## config.mk

```make
export PLATFORM = ihp-sg13g2
export DESIGN_NAME = calc_ctrl
export DESIGN_NICKNAME = d
export VERILOG_FILES = /design/src/rtl/calc_ctrl.sv
export SDC_FILE = /design/constraint.sdc
export NUM_CORES = 1
export LEC_CHECK = 0
export ABC_AREA = 1
export ABC_CLOCK_PERIOD_IN_PS = 1200
export BUFFER_PORTS_ARGS = -buffer_cell sg13g2_buf_2
export CAP_MARGIN = 5
export CORE_AREA = 18 18 81 84
export DETAILED_ROUTE_END_ITERATION = 10
export DIE_AREA = 0 0 99 102
export GPL_TIMING_DRIVEN = 0
export RECOVER_POWER = 25
export SYNTH_ARGS = -nofsm -noshare
export SYNTH_HDL_FRONTEND = slang
export SYNTH_SLANG_ARGS = --single-unit
```

## constraint.sdc

```tcl
create_clock -name clk -period 1.2 [get_ports clk]
set_clock_uncertainty 0.15 [all_clocks]
set_input_delay 0.18 -clock clk [delete_from_list [all_inputs] [get_ports clk]]
set_output_delay 0.18 -clock clk [all_outputs]
set_load 0.02 [all_outputs]
```

## src/rtl/calc_ctrl.sv

```systemverilog
// Sequencer for the calculator datapath: clears the register file, then runs load A, load B, execute, hold.
// done is asserted 4 cycles after go is accepted and held until go falls; all outputs are Moore.
module calc_ctrl #(
  parameter int addr_size = 2,
  parameter int rf_size   = 4
) (
  input  logic                 clk,
  input  logic                 rst,
  input  logic                 go,
  input  logic [addr_size-1:0] op,
  output logic [addr_size-1:0] s1,
  output logic [addr_size-1:0] wa,
  output logic                 we,
  output logic [addr_size-1:0] raa,
  output logic                 rea,
  output logic [addr_size-1:0] rab,
  output logic                 reb,
  output logic [addr_size-1:0] c,
  output logic                 s2,
  output logic                 busy,
  output logic                 done
);

  typedef enum logic [2:0] {
    S_INIT   = 3'd0,
    S_IDLE   = 3'd1,
    S_LOAD_A = 3'd2,
    S_LOAD_B = 3'd3,
    S_EXEC   = 3'd4,
    S_DONE   = 3'd5
  } state_t;

  localparam logic [addr_size-1:0] SEL_IN1  = addr_size'(0);
  localparam logic [addr_size-1:0] SEL_IN2  = addr_size'(1);
  localparam logic [addr_size-1:0] SEL_ZERO = addr_size'(2);
  localparam logic [addr_size-1:0] SEL_ALU  = addr_size'(3);
  localparam logic [addr_size-1:0] REG_R1   = addr_size'(1);
  localparam logic [addr_size-1:0] REG_R2   = addr_size'(2);
  localparam logic [addr_size-1:0] REG_R3   = addr_size'(3);
  localparam logic [addr_size-1:0] CLR_LAST = addr_size'(rf_size - 1);

  state_t               state_q, state_d;
  logic [addr_size-1:0] clr_cnt_q, clr_cnt_d;
  logic [addr_size-1:0] op_q, op_d;

  always_ff @(posedge clk) begin
    if (rst) begin
      state_q   <= S_INIT;
      clr_cnt_q <= '0;
      op_q      <= '0;
    end else begin
      state_q   <= state_d;
      clr_cnt_q <= clr_cnt_d;
      op_q      <= op_d;
    end
  end

  always_comb begin
    state_d   = state_q;
    clr_cnt_d = clr_cnt_q;
    op_d      = op_q;
    s1        = SEL_ZERO;
    wa        = '0;
    we        = 1'b0;
    raa       = '0;
    rea       = 1'b0;
    rab       = '0;
    reb       = 1'b0;
    c         = op_q;
    s2        = 1'b0;
    busy      = 1'b1;
    done      = 1'b0;

    case (state_q)
      S_INIT: begin
        wa = clr_cnt_q;
        we = 1'b1;
        if (clr_cnt_q == CLR_LAST) begin
          clr_cnt_d = '0;
          state_d   = S_IDLE;
        end else begin
          clr_cnt_d = clr_cnt_q + addr_size'(1);
        end
      end
      S_IDLE: begin
        busy = 1'b0;
        if (go) begin
          op_d    = op;
          state_d = S_LOAD_A;
        end
      end
      S_LOAD_A: begin
        s1      = SEL_IN1;
        wa      = REG_R1;
        we      = 1'b1;
        state_d = S_LOAD_B;
      end
      S_LOAD_B: begin
        s1      = SEL_IN2;
        wa      = REG_R2;
        we      = 1'b1;
        state_d = S_EXEC;
      end
      S_EXEC: begin
        rea     = 1'b1;
        raa     = REG_R1;
        reb     = 1'b1;
        rab     = REG_R2;
        s1      = SEL_ALU;
        wa      = REG_R3;
        we      = 1'b1;
        state_d = S_DONE;
      end
      S_DONE: begin
        // Read ports stay on R1/R2 so the ALU keeps presenting the result.
        rea  = 1'b1;
        raa  = REG_R1;
        reb  = 1'b1;
        rab  = REG_R2;
        s2   = 1'b1;
        done = 1'b1;
        if (!go) state_d = S_IDLE;
      end
      default: begin
        clr_cnt_d = '0;
        state_d   = S_INIT;
      end
    endcase
  end

endmodule

```

# Word level (Yosys, flattened, before mapping)
# Index checks and enable logic that the tools add are counted.
# op_classes
n_addsub	1
eq_ne	9
muxes	14
reduce_logical	6
# op_table
op	n
$pmux 3 s6	1
$mux 3	3
$pmux 2 s4	1
$eq 3x2->1 const B	2
$eq 3x3->1 const B	2
$ne 2x2->1 const B	3
$pmux 2 s3	1
$mux 1	5
$reduce_or 5->1	1
$mux 2	2
$pmux 2 s2	1
$reduce_or 4->1	1
$eq 3x1->1 const B	1
$logic_not 3->1	1
$reduce_and 3->1	1
$add 2x1->2 const B	1
$eq 2x2->1 const B	1
$reduce_and 2->1	1
$reduce_or 2->1	1
# totals
reg_bits	7
input_bits	5
output_inout_bits	16
word_cells	33

# Depth between registers and ports, before layout
# depth
word_depth	3
ltp_mapped	7
mapped_depth_nobuf	7

# Worst setup path after synthesis
# Ideal clock, no wire load.
# synth_timing
path_type	register to output
from	reg state_q[2]
to	out s2
arrival_time_ns	0.796
required_ns	0.870
setup_slack_ns	0.074
stages_incl_launch_ff	6
n_path_buf	1
path_cell_list	dfrbpq_1 > inv_4 > nor2_2 > inv_2 > nor2_1 > buf_1
# synth_between
elab_chain_cells	2
# synth_rtl
element	line	text
start: declaration	42	state_t state_q, state_d;
start signal: assignment	52	state_q <= state_d;
$eq 3x3->1	--	
$mux 1	--	
end: declaration	19	output logic s2,
# Every way passes these cells.

# Worst setup path in the final report
# layout_timing
from	reg state_q[2]
to	out wa[1]
# layout_between
elab_chain_cells	2
# layout_rtl
element	line	text
$eq 3x3->1, or another cell as far along	74	case (state_q)
$pmux 2 s4 (*)	74	
end: declaration	12	output logic [addr_size-1:0] wa,
# Mark *: on every way between the ends. The rest lies on a longest branch, timed or not.

==> summary.md <==
| Metric | Value |
|---|---|
| TritonRoute pass-1 iters | 4 |
| Status | completed |
| Remaining DRCs | 0 |
| HP Class | in -> reg |
| Xor and xnor area share after synthesis | 0% |
| Post-synth cell types | 17 |
| H-tree depth | 1 |
| Clk sinks | 7 |
| Utilization after layout | 29.5% |
| Layout net count | 111 |
| Dpl hpwl | 1530 um |
| Clk buf depth | 2 |
| Pins Over Slew Limit | 0 |
| Complex-gate fraction of the synthesized area | 9.89% |
| WS Path Type | reg -> out |
| Post-synthesis simple-gate area fraction | 33.5% |
| Design Power | 575 uW |
| #FFs+latches synth | 7 |
| Via count | 489 |
| Die Y | 102 um |
| Seq/Total Area, Yosys | between 30% and 40% |
| Clk Latency, worst-skew pair | approximately 0.15 ns |
| Slew margin rel. | a little over nine tenths |
| Final RePlAce weighted congestion | 0.508 |
| Share of cells above drive strength 1 | approximately 40% |
| Crit path launch type | flop |
| Combinational family with the most area after synthesis | simple AND/OR/NAND/NOR gates |
| I/O pin total | 21 |
| Synth warnings | 1 |
| Setup violators final | 0 |
| Fraction of synthesized area in multiplexers | 0% |
| Most common cell after layout, fill and taps aside | buf_2 |
| Setup TNS | 0 ns |
| Crit path DAT | 0.83 ns |
| P per Cell Area | between 400 and 500 nW/um^2 |
| Critical path peak fanout | 7 |
| Clk slew on worst S/H paths | 0.04 ns |
| Commonest non-fill, non-tap cells in the layout | 19 x buf_2, 13 x buf_1, 11 x nor2_2 |
| CTS Hold Bufs | 0 |
| CP endpoint kind | output pin |
| Vias in the first global route | just over 500 |
| Root Buffer | buf_2 |
| Worst vdd ir | 2.19 mV |
| Post-Route WL | 1880 um |
| Die ar. | 10,100 sq um |
| Site Rows | 17 |
| Die Wd | slightly below 100 um |
| DR vias/cell | between 4 and 5 |
| Core ar. | approximately 4000 sq um |
| Total grt overflow | 0 |
| Initial antenna violation count | 0 |
| Ant diodes | 0 |
| Largest net degree at the start of global routing | 8 |
| Max-cap violation count | 0 |
| Port Buf Inserts | 18 |
| N_taps | 0 |
| Worst-Margin Slew | roughly 0.13 ns |
| Cell area after synthesis | 862 sq um |
| Initial Utilization | approximately 21% |
| Iter 0 DRT Violations | 36 |
| Max-fanout violation count | 0 |
| GRT Util Overall | roughly 2.8% |
| Area Overhead vs Synth | 37.1% |
| Cells after synthesis | 71 |
| CP Data Required Time | 0.87 ns |
| Fin crit share | 96.5% |
| Fin. Hold Viols | 0 |
| Avg Cell Area, Syn | 12.1 sq um |
| Fmax | around 860 MHz |
| Unrepaired setup endpoints after global routing | true |
| Static Leak | 0.177 uW |
| CTS Buf Count | 3 |
| Detail Route Antenna Nets | 0 |
| TritonCTS clock tree | done |
| Pre-CTS WS | between 0.1 and 0.15 ns |
| Fin crit period | ~1.2 ns |
| Routed WL per cell | 17.9 um |
| Setup slack after layout | 0.0423 ns |
| First-pass GRT wire length | 3070 um |
-- worst max-delay path, stage by stage (launching register included) --
cell,delay [ns]
dfrbpq_2,0.21
inv_4,0.05
nand2_2,0.06
nor2_2,0.04
nor2_2,0.08
inv_2,0.04
a21o_1,0.10
buf_2,0.10
-- synth_stat cells --
library cell | n | area [sq um]
tielo | 1 | 7.26
nand2_1 | 4 | 29.0
nor3_1 | 2 | 18.1
inv_1 | 10 | 54.4
a21oi_1 | 1 | 9.07
a21o_1 | 1 | 12.7
nor2_1 | 13 | 94.3
nand2_2 | 2 | 21.8
inv_2 | 2 | 14.5
dfrbpq_1 | 7 | 343
nand3_1 | 4 | 36.3
buf_1 | 7 | 50.8
nor2b_2 | 1 | 12.7
inv_4 | 1 | 10.9
o21ai_1 | 7 | 63.5
tiehi | 1 | 7.26
nor2_2 | 7 | 76.2
-- where the power goes --
| part | internal, uW | switching, uW | total [uW] |
|---|---|---|---|
| clock network | 51.8 | 53.4 | 105 |
| registers | 341 | 10.3 | 352 |
| logic | 46.0 | 72.3 | 118 |
| total | 439 | 136 | 575 |
-- stage by stage --
stage / area (sq um) / hold slack (ns) / cells
2_1_floorplan: 913 / 0.0827 / 78
3_3_place_gp: 1080 / 0.167 / 96
3_5_place_dp: 1080 / 0.168 / 96
4_1_cts: 1120 / 0.0198 / 101
5_1_grt: 1180 / 0.0125 / 105
6_report: 1180 / 0.0228 / 105
-- routing by layer --
layer / vias to the layer above / wire (um) / GRT usage [%] / share of wire, %
Metal1: 274 / - / - / -
Metal2: 213 / 1020 / 6.72 / 55
Metal3: 2 / 840 / 4.61 / 45
Metal4: 0 / 11 / 0 / 0.59
Metal5: - / 0 / 0 / 0
-- final cells by class --
class	instances	area, sq um
Sequential cell	7	348
Buffer	7	52.6
Fill cell	300	2830
Clock inverter	1	5.44
Clock buffer	3	27.2
Tie cell	9	65.3
Timing Repair Buffer	23	210
Multi-Input combinational cell	42	388
Inverter	13	83.5
-- cells by family (layout without fill, tap and decap cells) --
| logic type | count (synthesis) | in the layout |
|---|---|---|
| flops | 7 | 7 |
| compound gates | 9 | 9 |
| simple gates | 33 | 33 |
| other cells | 2 | 9 |
| buf+inv | 20 | 47 |
-- flip-flops by register name, summed over array words and instances, names as in the netlist --
signal	cells
state_q	3
c	2
clr_cnt_q	2
-- worst paths after layout --
path / from / to / slack, ns / depth (start not counted)
worst max-delay path: state_q[2]$_SDFFE_PP0P_ / wa[1] / 0.04 / 7
worst min-delay path: rst / state_q[2]$_SDFFE_PP0P_ / 0.02 / 2
worst max register to register: state_q[1]$_SDFFE_PP0P_ / state_q[0]$_SDFFE_PP0P_ / 0.20 / 7
worst min register to register: clr_cnt_q[1]$_SDFFE_PP0N_ / clr_cnt_q[1]$_SDFFE_PP0N_ / 0.18 / 2
-- what timing repair did --
item,4_1_cts,5_1_grt
pin swaps,0,2
setup buffers,1,4
hold endpoints to repair,0,0
endpoints found under the setup margin,3,5
resized for setup,4,8
No activity file was read; power rests on OpenSTA's default activity.
